## src/rtl/dual_pipe_stall_ctrl_if.sv

```systemverilog
// Handshake bundle shared by the dual-stream producer, the two pipeline tails,
// the shared consumer port and the central stall/flush controller.
interface dual_pipe_stall_ctrl_if #(
  parameter int CW = 4
);
  logic [1:0]    in_valid;
  logic [1:0]    out_valid;
  logic          out_ready;
  logic          hold;
  logic [1:0]    flush_req;
  logic          stall_1;
  logic          stall_2;
  logic [1:0]    grant;
  logic          flush_1;
  logic          flush_2;
  logic [CW-1:0] occ_1;
  logic [CW-1:0] occ_2;
  logic          busy;

  // Environment side: producer, pipeline tails and consumer.
  modport master (
    output in_valid, out_valid, out_ready, hold, flush_req,
    input  stall_1, stall_2, grant, flush_1, flush_2, occ_1, occ_2, busy
  );

  // Controller side.
  modport slave (
    input  in_valid, out_valid, out_ready, hold, flush_req,
    output stall_1, stall_2, grant, flush_1, flush_2, occ_1, occ_2, busy
  );
endinterface

```

## src/rtl/dual_pipe_stall_ctrl.sv

```systemverilog
// Central stall/flush controller for two globally-stalled pipelines: per-pipe
// credit tracking, round-robin merge onto one consumer port, flush/drain sequencing.
module dual_pipe_stall_ctrl #(
  parameter int CREDITS = 8,
  parameter int DEPTH   = 4,
  parameter int CW      = 4
) (
  input logic                   clk,
  input logic                   reset,
  dual_pipe_stall_ctrl_if.slave bus
);

  localparam int DCW = (DEPTH > 1) ? $clog2(DEPTH) : 1;

  typedef enum logic [1:0] {
    ST_IDLE  = 2'd0,
    ST_FLUSH = 2'd1,
    ST_DRAIN = 2'd2
  } state_e;

  state_e         state_q [2];
  state_e         state_d [2];
  logic [CW-1:0]  occ_q   [2];
  logic [CW-1:0]  occ_d   [2];
  logic [DCW-1:0] drain_q [2];
  logic [DCW-1:0] drain_d [2];
  logic [1:0]     flush_q;
  logic [1:0]     flush_d;
  logic           rr_q;     // 0: pipe1 wins a tie, 1: pipe2 wins a tie
  logic           rr_d;

  logic [1:0]     eligible;
  logic [1:0]     grant;
  logic [1:0]     stall;

  // Arbitration: a pipe in FLUSH/DRAIN is invisible to the consumer, whatever
  // its tail claims. Grants are suppressed during reset so nothing is consumed.
  always_comb begin
    // NOTE: every always_comb output gets a default first so no path can
    // leave it unassigned and infer a latch.
    grant    = 2'b00;
    rr_d     = rr_q;
    eligible = 2'b00;
    for (int i = 0; i < 2; i++) begin
      eligible[i] = bus.out_valid[i] && (state_q[i] == ST_IDLE);
    end
    if (bus.out_ready && !reset) begin
      unique case (eligible)
        2'b01:   grant = 2'b01;
        2'b10:   grant = 2'b10;
        2'b11:   grant = rr_q ? 2'b10 : 2'b01;
        default: grant = 2'b00;
      endcase
      if (grant[0]) begin
        rr_d = 1'b1;
      end else if (grant[1]) begin
        rr_d = 1'b0;
      end
    end
  end

  // Stall is purely combinational so the producer sees it in the same cycle.
  // The credit term includes this cycle's in_valid: an item accepted now is
  // already counted when deciding whether the next one may come.
  always_comb begin
    stall = 2'b00;
    for (int i = 0; i < 2; i++) begin
      stall[i] = reset
               | bus.hold
               | (state_q[i] != ST_IDLE)
               | bus.flush_req[i]
               | (({1'b0, occ_q[i]} + (CW+1)'(bus.in_valid[i])) >= (CW+1)'(CREDITS));
    end
  end

  // Per-pipe flush/drain sequencing and occupancy.
  always_comb begin
    for (int i = 0; i < 2; i++) begin
      state_d[i] = state_q[i];
      occ_d[i]   = occ_q[i];
      drain_d[i] = drain_q[i];

      unique case (state_q[i])
        ST_IDLE: begin
          if (bus.flush_req[i]) begin
            // The item offered alongside the flush request is dropped.
            state_d[i] = ST_FLUSH;
            occ_d[i]   = occ_q[i] - CW'(grant[i]);
          end else begin
            occ_d[i]   = occ_q[i] + CW'(bus.in_valid[i]) - CW'(grant[i]);
          end
        end
        ST_FLUSH: begin
          state_d[i] = ST_DRAIN;
          occ_d[i]   = '0;
          drain_d[i] = DCW'(DEPTH - 1);
        end
        ST_DRAIN: begin
          if (drain_q[i] == '0) begin
            state_d[i] = ST_IDLE;
          end else begin
            drain_d[i] = drain_q[i] - 1'b1;
          end
        end
        default: begin
          state_d[i] = ST_IDLE;
          occ_d[i]   = '0;
        end
      endcase

      // A fresh request while flushing or draining starts the sequence over.
      if ((state_q[i] != ST_IDLE) && bus.flush_req[i]) begin
        state_d[i] = ST_FLUSH;
      end

      flush_d[i] = (state_d[i] == ST_FLUSH);
    end
  end

  always_ff @(posedge clk or posedge reset) begin
    if (reset) begin
      for (int i = 0; i < 2; i++) begin
        state_q[i] <= ST_IDLE;
        occ_q[i]   <= '0;
        drain_q[i] <= '0;
      end
      flush_q <= 2'b00;
      rr_q    <= 1'b0;
    end else begin
      // NOTE: state flops use non-blocking assignments so every flop samples
      // the pre-edge values regardless of statement order.
      for (int i = 0; i < 2; i++) begin
        state_q[i] <= state_d[i];
        occ_q[i]   <= occ_d[i];
        drain_q[i] <= drain_d[i];
      end
      flush_q <= flush_d;
      rr_q    <= rr_d;
    end
  end

  assign bus.stall_1 = stall[0];
  assign bus.stall_2 = stall[1];
  assign bus.grant   = grant;
  assign bus.flush_1 = flush_q[0];
  assign bus.flush_2 = flush_q[1];
  assign bus.occ_1   = occ_q[0];
  assign bus.occ_2   = occ_q[1];
  assign bus.busy    = (|occ_q[0]) | (|occ_q[1])
                     | (state_q[0] != ST_IDLE) | (state_q[1] != ST_IDLE);

endmodule
```

## src/flat_wrapper.sv

```systemverilog
// flat-port wrapper written by rule: the top's interface ports become plain ports
module dual_pipe_stall_ctrl_flat 
#(
  parameter int CREDITS = 8,
  parameter int DEPTH   = 4,
  parameter int CW      = 4
)
  (clk, reset, bus_in_valid, bus_out_valid, bus_out_ready, bus_hold, bus_flush_req, bus_stall_1, bus_stall_2, bus_grant, bus_flush_1, bus_flush_2, bus_occ_1, bus_occ_2, bus_busy);
  dual_pipe_stall_ctrl_if #(.CW(CW)) bus_i ();
  input logic clk;
  input logic reset;
  input wire logic [$bits(bus_i.in_valid)-1:0] bus_in_valid;
  input wire logic [$bits(bus_i.out_valid)-1:0] bus_out_valid;
  input wire logic [$bits(bus_i.out_ready)-1:0] bus_out_ready;
  input wire logic [$bits(bus_i.hold)-1:0] bus_hold;
  input wire logic [$bits(bus_i.flush_req)-1:0] bus_flush_req;
  output wire logic [$bits(bus_i.stall_1)-1:0] bus_stall_1;
  output wire logic [$bits(bus_i.stall_2)-1:0] bus_stall_2;
  output wire logic [$bits(bus_i.grant)-1:0] bus_grant;
  output wire logic [$bits(bus_i.flush_1)-1:0] bus_flush_1;
  output wire logic [$bits(bus_i.flush_2)-1:0] bus_flush_2;
  output wire logic [$bits(bus_i.occ_1)-1:0] bus_occ_1;
  output wire logic [$bits(bus_i.occ_2)-1:0] bus_occ_2;
  output wire logic [$bits(bus_i.busy)-1:0] bus_busy;
  assign bus_i.in_valid = bus_in_valid;
  assign bus_i.out_valid = bus_out_valid;
  assign bus_i.out_ready = bus_out_ready;
  assign bus_i.hold = bus_hold;
  assign bus_i.flush_req = bus_flush_req;
  assign bus_stall_1 = bus_i.stall_1;
  assign bus_stall_2 = bus_i.stall_2;
  assign bus_grant = bus_i.grant;
  assign bus_flush_1 = bus_i.flush_1;
  assign bus_flush_2 = bus_i.flush_2;
  assign bus_occ_1 = bus_i.occ_1;
  assign bus_occ_2 = bus_i.occ_2;
  assign bus_busy = bus_i.busy;
  dual_pipe_stall_ctrl #(.CREDITS(CREDITS), .DEPTH(DEPTH), .CW(CW)) u_core (.clk(clk), .reset(reset), .bus(bus_i));
endmodule
```

## config.mk

```make
export PLATFORM = ihp-sg13g2
export DESIGN_NAME = dual_pipe_stall_ctrl_flat
export DESIGN_NICKNAME = d
export VERILOG_FILES = /design/src/rtl/dual_pipe_stall_ctrl_if.sv /design/src/rtl/dual_pipe_stall_ctrl.sv /design/src/flat_wrapper.sv
export SDC_FILE = /design/constraint.sdc
export NUM_CORES = 1
export LEC_CHECK = 0
export BUFFER_PORTS_ARGS = -buffer_cell sg13g2_buf_4
export CELL_PAD_IN_SITES_DETAIL_PLACEMENT = 2
export CELL_PAD_IN_SITES_GLOBAL_PLACEMENT = 2
export CORE_MARGIN = 25
export CORE_UTILIZATION = 34
export CTS_CLUSTER_SIZE = 4
export DETAILED_ROUTE_END_ITERATION = 6
export PLACE_DENSITY_LB_ADDON = 0.08
export RECOVER_POWER = 100
export SLEW_MARGIN = 20
export SYNTH_ARGS = -nofsm -noshare
export SYNTH_HDL_FRONTEND = slang
export SYNTH_SLANG_ARGS = --single-unit
```

## constraint.sdc

```tcl
create_clock -name clk -period 1.3 [get_ports clk]
set_clock_uncertainty 0.05 [all_clocks]
set_input_delay 0 -clock clk [delete_from_list [all_inputs] [get_ports clk]]
set_output_delay 0 -clock clk [all_outputs]
set_load 0.01 [all_outputs]
```

# After elaboration in Yosys (flattened, before gate mapping)
# Cells that the tools add are included.
[classes]
add_sub_neg = 10
n_lt_le_gt_ge = 2
n_eq_ne = 11
muxes = 22
bitwise_logic = 10
n_reduce_logical = 20
[op_table]
columns = ["op", "n"]
rows = [
  ["two-way mux 2 bit", 11],
  ["one-hot mux 2 bit (3 select lines)", 3],
  ["one-hot mux 4 bit (2 select lines)", 2],
  ["subtractor 4 x 1 -> 4 bit", 4],
  ["adder 4 x 1 -> 5 bit", 2],
  ["== test 2 x 1 -> 1 bit (second input constant)", 5],
  [">= comparator 5 x 4 -> 1 bit (second input constant)", 2],
  ["bitwise OR 1 bit", 10],
  ["nonzero test 2 bit", 5],
  ["adder 4 x 1 -> 4 bit", 2],
  ["== test 2 bit (second input constant)", 4],
  ["logical NOT 2 bit", 4],
  ["two-way mux 4 bit", 2],
  ["one-hot mux 2 bit (2 select lines)", 2],
  ["OR reduction 4 bit", 2],
  ["AND reduction 2 bit", 3],
  ["logical AND 1 bit", 5],
  ["!= test 2 bit (second input constant)", 2],
  ["subtractor 2 x 1 -> 2 bit (second input constant)", 2],
  ["two-way mux 1 bit", 2],
  ["logical NOT 1 bit", 1],
]
[word_totals]
ff_bits = 19
input_bits = 10
output_inout_bits = 15

# Depth between registers and ports, before layout
# Gate-level depths: netlist of run 1.
[logic_depth]
ltp_word = 9
mapped_depth = 7
mapped_depth_nobuf = 6

# Worst setup path after synthesis of run 1
# Ideal clock, no wire load.
[synth_timing]
kind = "register to register"
start = "reg u_core.state_q[1] in the netlist's numbering"
end = "reg u_core.occ_q (netlist bit u_core.bus.occ_2[3])"
setup_time_ns = 0.122
arrival_time_ns = 0.856
required_time_ns = 1.128
path_slack_ns = 0.272
path_stages_with_launch = 8
period_less_slack_ns = 1.028
cell_sequence = "dfrbpq_1 > buf_8 > nor2_2 > nand3_1 > or2_2 > inv_4 > nand4_1 > nand3b_1"
[synth_between]
elab_chain_cells = 9
word_cells_on_any_way = 13
[synth_rtl]
columns = ["item", "line", "source"]
rows = [
  ["from (decl)", "dual_pipe_stall_ctrl.sv:21", "state_e state_q [2];"],
  ["from (signal, indexed assignment)", "dual_pipe_stall_ctrl.sv:133", "state_q[i] <= state_d[i];"],
  ["logical NOT 2 bit (*)", "dual_pipe_stall_ctrl.sv:45", "eligible[i] = bus.out_valid[i] && (state_q[i] == ST_IDLE);"],
  ["logical AND 1 bit (*)", "dual_pipe_stall_ctrl.sv:45", ""],
  ["== test 2 bit / == test 2 x 1 -> 1 bit (equally long branches)", "dual_pipe_stall_ctrl.sv:48", "unique case (eligible)"],
  ["one-hot mux 2 bit (3 select lines) (*)", "dual_pipe_stall_ctrl.sv:48", ""],
  ["two-way mux 2 bit (*) (2 in series)", "dual_pipe_stall_ctrl.sv:47", "if (bus.out_ready && !reset) begin"],
  ["net bus_grant[1]", "flat_wrapper.sv:19", "output wire logic [$bits(bus_i.grant)-1:0] bus_grant;"],
  ["subtractor 4 x 1 -> 4 bit (on tied branches)", "dual_pipe_stall_ctrl.sv:90, dual_pipe_stall_ctrl.sv:88", ""],
  ["two-way mux 4 bit (*)", "dual_pipe_stall_ctrl.sv:85", "if (bus.flush_req[i]) begin"],
  ["one-hot mux 4 bit (2 select lines) (*)", "dual_pipe_stall_ctrl.sv:83", "unique case (state_q[i])"],
  ["to (signal, indexed assignment)", "dual_pipe_stall_ctrl.sv:134", "occ_q[i] <= occ_d[i];"],
  ["to (decl)", "dual_pipe_stall_ctrl.sv:23", "logic [CW-1:0] occ_q [2];"],
]
# The timed path passes the listed nets; every way through them passes the cells marked *. The select of a mux whose other input is x is not followed.
# A chain may end at the register's enable or synchronous reset.

# Worst setup path in the final report of run 1
[layout_timing]
start = "reg u_core.state_q[1] in the netlist's numbering"
end = "out bus_busy"
[layout_between]
elab_chain_cells = 2
[layout_rtl]
columns = ["item", "line", "source"]
rows = [
  ["nonzero test 2 bit", "dual_pipe_stall_ctrl.sv:150", "| (state_q[0] != ST_IDLE) | (state_q[1] != ST_IDLE);"],
  ["bitwise OR 1 bit", "dual_pipe_stall_ctrl.sv:150", ""],
  ["to (decl)", "flat_wrapper.sv:24", "output wire logic [$bits(bus_i.busy)-1:0] bus_busy;"],
]
# No other way between the ends.

==> qor.log, run 1 <==
qor: routing.detail-route-antenna-nets 0
qor: setup_path.cp-end-kind output port
qor: setup_path.timing.critical_path.from_type register
qor: timing.max_fanout_violation_count 0
qor: layout.layout.cells.most_common_list sg13g2_nor2_1 (23), sg13g2_buf_1 (19), sg13g2_dfrbpq_1 (17)
qor: clocking.postCtsSetupBuffers 0
qor: floorplan.fp-row-count 20
qor: power_and_ir_drop.power.ir.vdd_worst 3.23 mV
qor: routing.via_count 1267
qor: clocking.clk-insertion-delay-late 0.19 ns
qor: setup_path.criticalPathCategory reg2out
qor: setup_path.worstPathCellList nor3_1, and2_1, nand4_1, dlygate4sd1_1
qor: clocking.htreeDepth 2
qor: logic_synthesis.yosys.cell_types.count 24
qor: logic_synthesis.synthesis.instances 162
qor: placement.post-dp-hpwl 4.78 mm
qor: timing.maxSlewViolCount 0
qor: layout.fin_nets 211
qor: floorplan.die_width 129 um
qor: routing.detail_route.vias_per_cell 6.27
qor: clocking.cts-buffers-inserted 5
qor: layout.areaGrowthSynthToFinish 20.8%
qor: setup_path.critical_path_arrival 1.09 ns
qor: routing.drt_iter0_drc 74
qor: timing.setup_viol_count_final 0
qor: status.outcome finished clean
qor: logic_synthesis.avgSynthCellArea 13.2 um2
qor: placement.gp_routability_congestion 0.486
qor: clocking.clockBufferDepth 2
qor: logic_synthesis.mapped_nets 172
qor: clocking.cts.reportedPaths.clkPinSlew 0.04 ns
qor: min_path.worst_hold_path_type in2reg
qor: layout.mostFrequentLayoutCell sg13g2_nor2_1
qor: timing.timing.final.hold_violations 0
qor: floorplan.die_height 129 um
qor: timing.max_clock_freq 0.875 GHz
qor: placement.cell_count_after_placement 192
qor: global_route.maximum_number_of_pins_on_one_net_before_global_route_repair 9
qor: routing.firstDrtPassIters 4
qor: routing.routedWlPerCell 29.8 um
qor: setup_path.crit_fanout 6
qor: timing.relSlewSlack 87.0%
qor: setup_path.critical-path-slowest-cell sg13g2_dfrbpq_1
qor: timing.rsz0062_at_grt no
qor: setup_path.max_stage_delay 0.24 ns
qor: global_route.via_count_of_the_first_global_routing_pass 1403
qor: placement.placement.io_buffers 24
qor: layout.final_layout_size_suffix_gt1_share 8.42%
qor: placement.placed_area 2510 um2
qor: global_route.initial_antenna_violation_count 0
qor: timing.final.min_clock_period 1.14 ns
qor: logic_synthesis.synth.ff_latch_count 17
qor: clocking.cts-root-buf sg13g2_buf_4
qor: power_and_ir_drop.power.leakage 213 nW
qor: setup_path.timing.critical_path.required 1.25 ns
qor: global_route.groute.usage.overall 5.27%
qor: logic_synthesis.synth.yosys.warnings 1
qor: floorplan.tap-cell-count 0
qor: power_and_ir_drop.power-per-cell-area 496 nW/um2
qor: timing.whs 0.0641 ns
qor: floorplan.initial_core_util 35.9%
qor: global_route.grt_overflow 0
qor: floorplan.die-area 16700 um2
qor: layout.postLayoutCellArea 2580 um2
qor: floorplan.coreArea 5950 um2
qor: layout.fill_cells 431
qor: timing.fin_crit_sh 87.9%
qor: routing.wl 6.02 mm
qor: job.max_cap_violations 0
qor: clocking.cts_tree built
qor: logic_synthesis.seq_area_frac_synth 39.0%
qor: logic_synthesis.synth_area 2140 um2
qor: layout.final-instance-count-excl-fill 202
qor: timing.final.setup.tns 0 ns
qor: clocking.clock-sinks 17
qor: layout.insertedDiodeCount 0
qor: global_route.grt_pass1_wl 9.51 mm
qor: floorplan.ios 25
qor: routing.drc_errors 0
qor: timing.tightestPinTransition 0.327 ns
==> critical path: cells and delay by family, from the launching register on <==
kind	cells	cell delay, ns
buffers and inverters	1	0.20
DFF	1	0.24
and+or+nand+nor	3	0.47
==> power by group <==
group,internal [W],switching [W]
clock network,0.000148,0.000146
logic,0.0000852,0.000123
registers,0.000746,0.0000330
==> final timing paths <==
| kind | slack [ns] | endpoint | start | cells past startpoint |
|---|---|---|---|---|
| min reg2reg | 0.25 | u_core.drain_q[0] | u_core.drain_q[1] | 2 |
| max reg2reg | 0.17 | u_core.bus.occ_2[0] | u_core.state_q[3] | 6 |
| min in group asynchronous | 0.16 | u_core.rr_q | reset | 2 |
| max in group asynchronous | 0.76 | u_core.bus.occ_2[1] | reset | 3 |
| max | 0.16 | bus_busy | u_core.state_q[1] | 4 |
| min | 0.06 | u_core.rr_q | bus_out_valid[0] | 4 |
==> state kept, by name, summed over array words and instances (netlist names) <==
| signal | cells |
|---|---|
| u_core.drain_q | 4 |
| u_core.flush_q | 1 |
| u_core.rr_q | 1 |
| u_core.state_q | 3 |
| u_core.bus.occ_2 | 4 |
| u_core.bus.occ_1 | 4 |
==> synth_stat cells <==
cell | number | area [um2]
sg13g2_buf_1 | 4 | 29.0
sg13g2_buf_8 | 1 | 23.6
sg13g2_nand4_1 | 7 | 76.2
sg13g2_inv_1 | 5 | 27.2
sg13g2_nand2b_1 | 11 | 99.8
sg13g2_dfrbpq_1 | 17 | 833
sg13g2_nor3_1 | 10 | 90.7
sg13g2_nand2_1 | 14 | 102
sg13g2_nor4_1 | 7 | 76.2
sg13g2_and3_1 | 4 | 50.8
sg13g2_nor2b_1 | 10 | 90.7
sg13g2_nor2_1 | 23 | 167
sg13g2_or2_2 | 1 | 10.9
sg13g2_a22oi_1 | 2 | 21.7
sg13g2_o21ai_1 | 13 | 118
sg13g2_a21o_1 | 1 | 12.7
sg13g2_nand3b_1 | 3 | 38.1
sg13g2_or2_1 | 3 | 27.2
sg13g2_nand3_1 | 10 | 90.7
sg13g2_and2_1 | 5 | 45.4
sg13g2_a21oi_1 | 8 | 72.6
sg13g2_nor2_2 | 1 | 10.9
sg13g2_inv_4 | 1 | 10.9
sg13g2_or3_1 | 1 | 12.7
==> cell type report <==
class                      instances  area (um2)  share of cell area [%]
clock buffer                       5        72.6                    2.81
clock inverter                     3        16.3                   0.632
inverter                           6        38.1                    1.48
multi-input combinational        134        1220                    47.2
sequential                        17         833                    32.3
timing repair buffer              37         403                    15.6
==> per-layer routing <==
| layer | track usage (%) | vias to the layer above | wire (um) |
|---|---|---|---|
| Metal5 | 0 | - | 0 |
| Metal4 | 0 | 0 | 37 |
| Metal3 | 7.35 | 10 | 2290 |
| Metal2 | 14.6 | 600 | 3690 |
| Metal1 | - | 657 | - |
==> stage by stage <==
| step | utilization (%) | total power [W] | setup slack [ns] |
|---|---|---|---|
| 6_report | 43.4 | 0.00128 | 0.157 |
| 3_3_place_gp | 42.2 | 0.000993 | 0.222 |
| 3_5_place_dp | 42.2 | 0.00101 | 0.176 |
| 5_1_grt | 43.4 | 0.00135 | 0.0614 |
| 4_1_cts | 44.3 | 0.00131 | 0.128 |
| 2_1_floorplan | - | 0.000903 | 0.272 |
==> what timing repair did <==
action	in CTS	in global routing
hold endpoints to repair	4	0
hold buffers	2	0
gates resized for setup	0	1
endpoints found under the setup margin	0	1
==> logic make-up after synthesis <==
family,after synthesis,synth area share (%)
compound gates,24,10.5
buf+inv,11,4.24
flops,17,39.0
simple gates,110,46.3
No activity file was read; power rests on OpenSTA's default activity.
==> run 2: changes to the inputs <==
--- a/config.mk
+++ b/config.mk
@@ -8,11 +8,12 @@
 export BUFFER_PORTS_ARGS = -buffer_cell sg13g2_buf_4
 export CELL_PAD_IN_SITES_DETAIL_PLACEMENT = 2
 export CELL_PAD_IN_SITES_GLOBAL_PLACEMENT = 2
-export CORE_MARGIN = 25
-export CORE_UTILIZATION = 34
+export CORE_ASPECT_RATIO = 0.6
+export CORE_MARGIN = 20
+export CORE_UTILIZATION = 25
 export CTS_CLUSTER_SIZE = 4
 export DETAILED_ROUTE_END_ITERATION = 6
-export PLACE_DENSITY_LB_ADDON = 0.08
+export PLACE_DENSITY = 0.61
 export RECOVER_POWER = 100
 export SLEW_MARGIN = 20
 export SYNTH_ARGS = -nofsm -noshare
==> run 2 against run 1 <==
Sequential power about the same. Sequential share of layout area is 0.54 points lower. Non-clock buffer count up 1. Power fell by 0.20%. Combinational power increased by 3%. Critical endpoint unchanged. Highest routed layer unchanged.
==> qor.log, run 2 (synthesis gave the netlist of run 1 again) <==
qor: status.outcome finished clean
qor: job.max_cap_violations 0 [unchanged]
qor: layout.mostFrequentLayoutCell sg13g2_nor2_1
qor: clocking.htreeDepth 2 [unchanged]
qor: timing.rsz0062_at_grt no
qor: routing.firstDrtPassIters 4 [unchanged]
qor: routing.wl 5.98 mm [-0.58%]
qor: setup_path.max_stage_delay 0.23 ns [about the same]
qor: setup_path.crit_fanout 5 [-1]
qor: timing.timing.final.hold_violations 0 [unchanged]
qor: layout.fin_nets 212 [+0.47%]
qor: clocking.clockBufferDepth 2 [unchanged]
qor: global_route.grt_overflow 0 [unchanged]
qor: setup_path.reg2reg_launch_point u_core.flush_q[0]
qor: clocking.clock-sinks 17 [unchanged]
qor: setup_path.timing.critical_path.required 1.25 ns [about the same]
qor: timing.fin_crit_sh 90.6% [+2.7 points]
qor: clocking.postCtsSetupBuffers 0 [unchanged]
qor: power_and_ir_drop.power.leakage 344 nW [+62%]
qor: min_path.hold-path-cell-count 4 [unchanged]
qor: global_route.maximum_number_of_pins_on_one_net_before_global_route_repair 9 [unchanged]
qor: setup_path.criticalPathCategory reg2out
qor: floorplan.ios 25 [unchanged]
qor: placement.placement.io_buffers 24 [unchanged]
qor: global_route.initial_antenna_violation_count 0 [unchanged]
qor: setup_path.timing.reg2reg.worst_path_depth 6 [unchanged]
qor: layout.areaGrowthSynthToFinish 22.8%
qor: routing.drc_errors 0 [unchanged]
qor: layout.insertedDiodeCount 0 [unchanged]
qor: min_path.worst_hold_startpoint bus_out_valid[0]
qor: clocking.cts_tree built
qor: floorplan.die_width 159 um [+23%]
qor: power_and_ir_drop.power.ir.vdd_worst 8.16 mV [+150%]
qor: setup_path.critical_path_arrival 1.13 ns [+0.04 ns]
qor: setup_path.worstPathBufferInverterCount 2 [+1]
qor: global_route.grt_pass1_wl 9.39 mm [-1.3%]
qor: timing.final.min_clock_period 1.18 ns [+0.0348 ns]
qor: clocking.cts-root-buf sg13g2_buf_4
qor: setup_path.timing.critical_path.max_delay_family simple AND/OR/NAND/NOR gates
qor: clocking.clk-insertion-delay-late 0.18 ns [about the same]
qor: timing.relSlewSlack 86.8% [-0.13 points]
qor: power_and_ir_drop.power-per-cell-area 487 nW/um2 [-1.9%]
qor: power_and_ir_drop.total_power 0.00128 W [-0.20%]
qor: floorplan.die-area 17800 um2 [+6.4%]
qor: timing.setup_viol_count_final 0 [unchanged]
qor: global_route.groute.usage.overall 4.69% [-0.58 points]
qor: floorplan.die_height 112 um [-14%]
qor: routing.via_count 1294 [+2.1%]
qor: timing.maxSlewViolCount 0 [unchanged]
qor: timing.max_fanout_violation_count 0 [unchanged]
qor: layout.fill_cells 597 [+39%]
qor: floorplan.coreArea 8100 um2 [+36%]
qor: timing.tightestPinTransition 0.330 ns [+0.00320 ns]
qor: setup_path.worst-r2r-setup-slack 0.15 ns [-0.02 ns]
qor: routing.routedWlPerCell 29.5 um [-1.1%]
qor: placement.post-dp-hpwl 4.99 mm [+4.4%]
qor: setup_path.critical-path-slowest-cell sg13g2_dfrbpq_1
qor: layout.final_standard_cell_utilization_of_the_core 32.4% [-11 points]
qor: min_path.hold_path_end u_core.rr_q
qor: timing.max_clock_freq 0.849 GHz [-3.0%]
qor: floorplan.tap-cell-count 0 [unchanged]
qor: routing.detail-route-antenna-nets 0 [unchanged]
qor: setup_path.timing.critical_path.from_type register
qor: placement.gp_routability_congestion 0.502 [+3.2%]
qor: timing.final.setup.tns 0 ns [unchanged]
qor: routing.drt_iter0_drc 47 [-36%]
qor: floorplan.initial_core_util 26.4% [-9.5 points]
qor: routing.detail_route.vias_per_cell 6.37 [+1.6%]
qor: min_path.worst_hold_path_type in2reg
qor: global_route.via_count_of_the_first_global_routing_pass 1403 [unchanged]
qor: timing.whs 0.0514 ns [-0.0127 ns]
qor: floorplan.fp-row-count 18 [-10%]
qor: setup_path.cp-end-kind output port
qor: layout.final_layout_size_suffix_gt1_share 8.37% [-0.041 points]
qor: setup_path.r2r-end u_core.bus.occ_2[3]
qor: layout.layout.cells.most_common_list sg13g2_nor2_1 (23), sg13g2_dfrbpq_1 (17), sg13g2_buf_1 (16)
qor: clocking.cts-buffers-inserted 5 [unchanged]
qor: clocking.cts.reportedPaths.clkPinSlew 0.04 ns [about the same]
qor: setup_path.worstPathCellList buf_1, nor3_2, and2_1, nand4_1, buf_4
==> run 2: cell types whose count changed in the layout (fill, tap and decap cells not counted) <==
cell,change
sg13g2_dlygate4sd2_1,+5
sg13g2_buf_1,-3
sg13g2_buf_4,-1
sg13g2_nor3_1,-1
sg13g2_nor3_2,+1
==> run 2: per-layer routing <==
metal	wire length [um]	vias to the layer above	track usage, %
Metal4	51	0	0
Metal1	-	659	-
Metal2	3010	616	10.7
Metal3	2920	19	8.33
Metal5	0	-	0
==> run 2: area by class of cell <==
| type | count | area [um2] | area share [%] |
|---|---|---|---|
| clock inverter | 3 | 16.3 | 0.622 |
| timing repair buffer | 38 | 439 | 16.7 |
| inverter | 6 | 38.1 | 1.45 |
| sequential | 17 | 833 | 31.7 |
| multi-input combinational | 134 | 1230 | 46.7 |
| clock buffer | 5 | 72.6 | 2.76 |
==> run 2: worst max path at each step <==
stage                            startpoint             endpoint  slack [ns]  cells past startpoint
after floorplan           u_core.state_q[1]  u_core.bus.occ_2[3]        0.27                      7
after global placement    u_core.flush_q[0]  u_core.bus.occ_2[0]        0.25                      6
after detailed placement  u_core.flush_q[0]  u_core.bus.occ_2[3]        0.19                      6
after CTS                  bus_flush_req[1]  u_core.bus.occ_2[3]        0.05                      7
after global routing      u_core.state_q[1]         bus_grant[0]        0.03                      5
final                     u_core.state_q[1]             bus_busy        0.12                      5
==> run 2: through the flow <==
| step | cell area, um2 | std cells | setup WS [ns] |
|---|---|---|---|
| after floorplan | 2140 | 162 | 0.272 |
| after CTS | 2640 | 203 | 0.0501 |
| final | 2630 | 203 | 0.122 |
| after detailed placement | 2520 | 193 | 0.186 |
| after global routing | 2630 | 203 | 0.0259 |
| after global placement | 2520 | 193 | 0.253 |
==> run 2: repair_timing <==
action,in CTS,in global routing
gates resized for setup,0,2
endpoints found under the setup margin,0,2
hold buffers,2,0
endpoints found under the hold margin,4,0
==> run 2: report_power, final <==
part | internal (W) | total (W) | switching [W]
registers | 0.000746 | 0.000782 | 0.0000361
logic | 0.0000909 | 0.000214 | 0.000123
clock network | 0.000148 | 0.000283 | 0.000134
==> run 2: tightest hold or removal path: stages <==
cell            delay (ns)
sg13g2_buf_4          0.06
sg13g2_nand3_1        0.04
sg13g2_buf_1          0.09
sg13g2_o21ai_1        0.06
==> run 3: changes to the inputs <==
--- a/config.mk
+++ b/config.mk
@@ -11,9 +11,9 @@
 export CORE_ASPECT_RATIO = 0.6
 export CORE_MARGIN = 20
 export CORE_UTILIZATION = 25
-export CTS_CLUSTER_SIZE = 4
+export CTS_CLUSTER_SIZE = 8
 export DETAILED_ROUTE_END_ITERATION = 6
-export PLACE_DENSITY = 0.61
+export PLACE_DENSITY_LB_ADDON = 0.05
 export RECOVER_POWER = 100
 export SLEW_MARGIN = 20
 export SYNTH_ARGS = -nofsm -noshare
==> run 3 against run 2 <==
Sequential power about the same. Combinational power increased by 2%. Clock power barely moved. Via count shrank 1.2%. Register-to-register slack improved by 0.02 ns. First-iteration DRC count up 23%. Critical path type is now in2reg. Die area unchanged. Routed wire length rose by 3.3%. Global-route usage increased by 0.20 points. Cell area increased by 0.48%. Critical path depth rose by 2. Sequential share of layout area shrank 0.15 points.
==> qor.log, run 3 (synthesis gave the netlist of run 1 again) <==
qor: clocking.postCtsSetupBuffers 0 [unchanged]
qor: power_and_ir_drop.power.ir.vdd_worst 3.94 mV [-52%]
qor: routing.detail-route-antenna-nets 0 [unchanged]
qor: placement.post-dp-hpwl 5.14 mm [+2.9%]
qor: routing.drt_iter0_drc 58 [+23%]
qor: setup_path.critical-path-slowest-cell sg13g2_dlygate4sd3_1
qor: placement.placed_area 2550 um2 [+1.2%]
qor: setup_path.timing.critical_path.from_type input port
qor: setup_path.timing.critical_path.required 1.32 ns [+0.07 ns]
qor: layout.fin_nets 216 [+1.9%]
qor: clocking.cts-buffers-inserted 5 [unchanged]
qor: global_route.initial_antenna_violation_count 0 [unchanged]
qor: timing.setup_viol_count_final 0 [unchanged]
qor: job.max_cap_violations 0 [unchanged]
qor: power_and_ir_drop.power-per-cell-area 487 nW/um2 [about the same]
qor: floorplan.fp-row-count 18 [unchanged]
qor: clocking.cts_tree built
qor: floorplan.tap-cell-count 0 [unchanged]
qor: setup_path.criticalPathCategory in2reg
qor: placement.pre_cts_slack 0.172 ns [-0.0143 ns]
qor: timing.final.setup.tns 0 ns [unchanged]
qor: timing.relSlewSlack 86.6% [-0.19 points]
qor: clocking.clock-sinks 17 [unchanged]
qor: layout.postLayoutCellArea 2640 um2 [+0.48%]
qor: clocking.clk-insertion-delay-late 0.19 ns [about the same]
qor: clocking.cts-root-buf sg13g2_buf_4
qor: status.outcome finished clean
qor: layout.final_layout_size_suffix_gt1_share 9.18% [+0.80 points]
qor: layout.fill_cells 589 [-1.3%]
qor: routing.wl 6.18 mm [+3.3%]
qor: layout.layout.cells.most_common_list sg13g2_nor2_1 (23), sg13g2_buf_1 (23), sg13g2_dfrbpq_1 (17)
qor: timing.max_fanout_violation_count 0 [unchanged]
qor: setup_path.max_stage_delay 0.36 ns [+0.13 ns]
qor: routing.via_count 1278 [-1.2%]
qor: timing.timing.final.hold_violations 0 [unchanged]
qor: floorplan.coreArea 8100 um2 [unchanged]
qor: floorplan.die-area 17800 um2 [unchanged]
qor: timing.rsz0062_at_grt no
qor: setup_path.worstPathCellList dlygate4sd3_1, buf_1, nor2b_1, nand3_1, nor3_1, o21ai_1, nand2_1
qor: timing.maxSlewViolCount 0 [unchanged]
qor: layout.areaGrowthSynthToFinish 23.4%
qor: setup_path.worstPathBufferInverterCount 2 [unchanged]
qor: clocking.htreeDepth 2 [unchanged]
qor: routing.firstDrtPassIters 4 [unchanged]
qor: timing.fin_crit_sh 92.1% [+1.5 points]
qor: setup_path.cp-end-kind register
qor: timing.setup_ws 0.103 ns [-0.0193 ns]
qor: timing.max_clock_freq 0.835 GHz [-1.6%]
qor: global_route.groute.usage.overall 4.89% [+0.20 points]
qor: floorplan.ios 25 [unchanged]
qor: setup_path.crit_fanout 5 [unchanged]
qor: timing.whs 0.0433 ns [-0.00814 ns]
qor: global_route.grt_pass1_wl 9.89 mm [+5.4%]
qor: setup_path.timing.critical_path.max_delay_family simple AND/OR/NAND/NOR gates
qor: timing.tightestPinTransition 0.335 ns [+0.00481 ns]
qor: timing.final.min_clock_period 1.20 ns [+0.0193 ns]
qor: min_path.worst_hold_path_type in2reg
qor: clocking.clockBufferDepth 2 [unchanged]
qor: routing.detail_route.vias_per_cell 6.17 [-3.1%]
qor: floorplan.die_width 159 um [unchanged]
qor: routing.routedWlPerCell 29.8 um [+1.3%]
qor: global_route.maximum_number_of_pins_on_one_net_before_global_route_repair 9 [unchanged]
qor: routing.drc_errors 0 [unchanged]
qor: power_and_ir_drop.power.leakage 345 nW [+0.39%]
qor: placement.placement.io_buffers 24 [unchanged]
qor: layout.insertedDiodeCount 0 [unchanged]
qor: setup_path.critical_path_arrival 1.22 ns [+0.09 ns]
qor: global_route.via_count_of_the_first_global_routing_pass 1437 [+2.4%]
qor: floorplan.initial_core_util 26.4% [unchanged]
qor: global_route.grt_overflow 0 [unchanged]
qor: floorplan.die_height 112 um [unchanged]
qor: clocking.cts.reportedPaths.clkPinSlew 0.04 ns [about the same]
qor: placement.gp_routability_congestion 0.492 [-2.0%]
==> run 3: worst paths after layout <==
kind	from	endpoint	slack, ns	cells after the start
min in group asynchronous	reset	u_core.flush_q[0]	0.26	2
max reg2reg	u_core.state_q[3]	u_core.bus.occ_2[0]	0.17	6
max in group asynchronous	reset	u_core.state_q[1]	0.66	3
max	bus_flush_req[0]	u_core.bus.occ_1[3]	0.10	7
min	bus_out_valid[0]	u_core.rr_q	0.04	4
min reg2reg	u_core.drain_q[1]	u_core.drain_q[0]	0.26	2
==> run 3: worst min-delay path: cells and delay by family <==
family	cells	cell delay [ns]
buffers and inverters	2	0.15
and+or+nand+nor	1	0.04
AOI/OAI and AO/OA	1	0.06
==> run 3: area by class of cell <==
type	instances	area, um2	share of cell area, %
multi-input cells	134	1240	46.8
flip-flops and latches	17	833	31.6
repair buffers	42	446	16.9
clock buffers	5	72.6	2.75
inverters	6	34.5	1.31
clock inverters	3	16.3	0.619
==> run 3: repair_timing <==
item	in CTS	in global routing
hold endpoints to repair	4	0
endpoints found under the setup margin	0	3
hold buffers	2	0
resized for setup	0	3
==> run 3: power by group <==
group	switching (W)	total (W)	internal, W
Sequential	0.0000354	0.000782	0.000746
Clock	0.000138	0.000286	0.000148
Combinational	0.000128	0.000218	0.0000901
==> run 3: per-layer routing <==
metal | track usage, % | vias up | routed length (um)
Metal5 | 0 | - | 0
Metal4 | 0.0527 | 0 | 13
Metal3 | 8.43 | 4 | 3030
Metal2 | 11.5 | 605 | 3140
Metal1 | - | 669 | -
==> run 3: stage by stage <==
step / utilization (%) / cells / total power (W)
2_1_floorplan: - / 162 / 0.000903
3_3_place_gp: 31.5 / 197 / 0.00101
3_5_place_dp: 31.5 / 197 / 0.00101
4_1_cts: 33.0 / 207 / 0.00131
5_1_grt: 32.6 / 207 / 0.00135
6_report: 32.6 / 207 / 0.00129
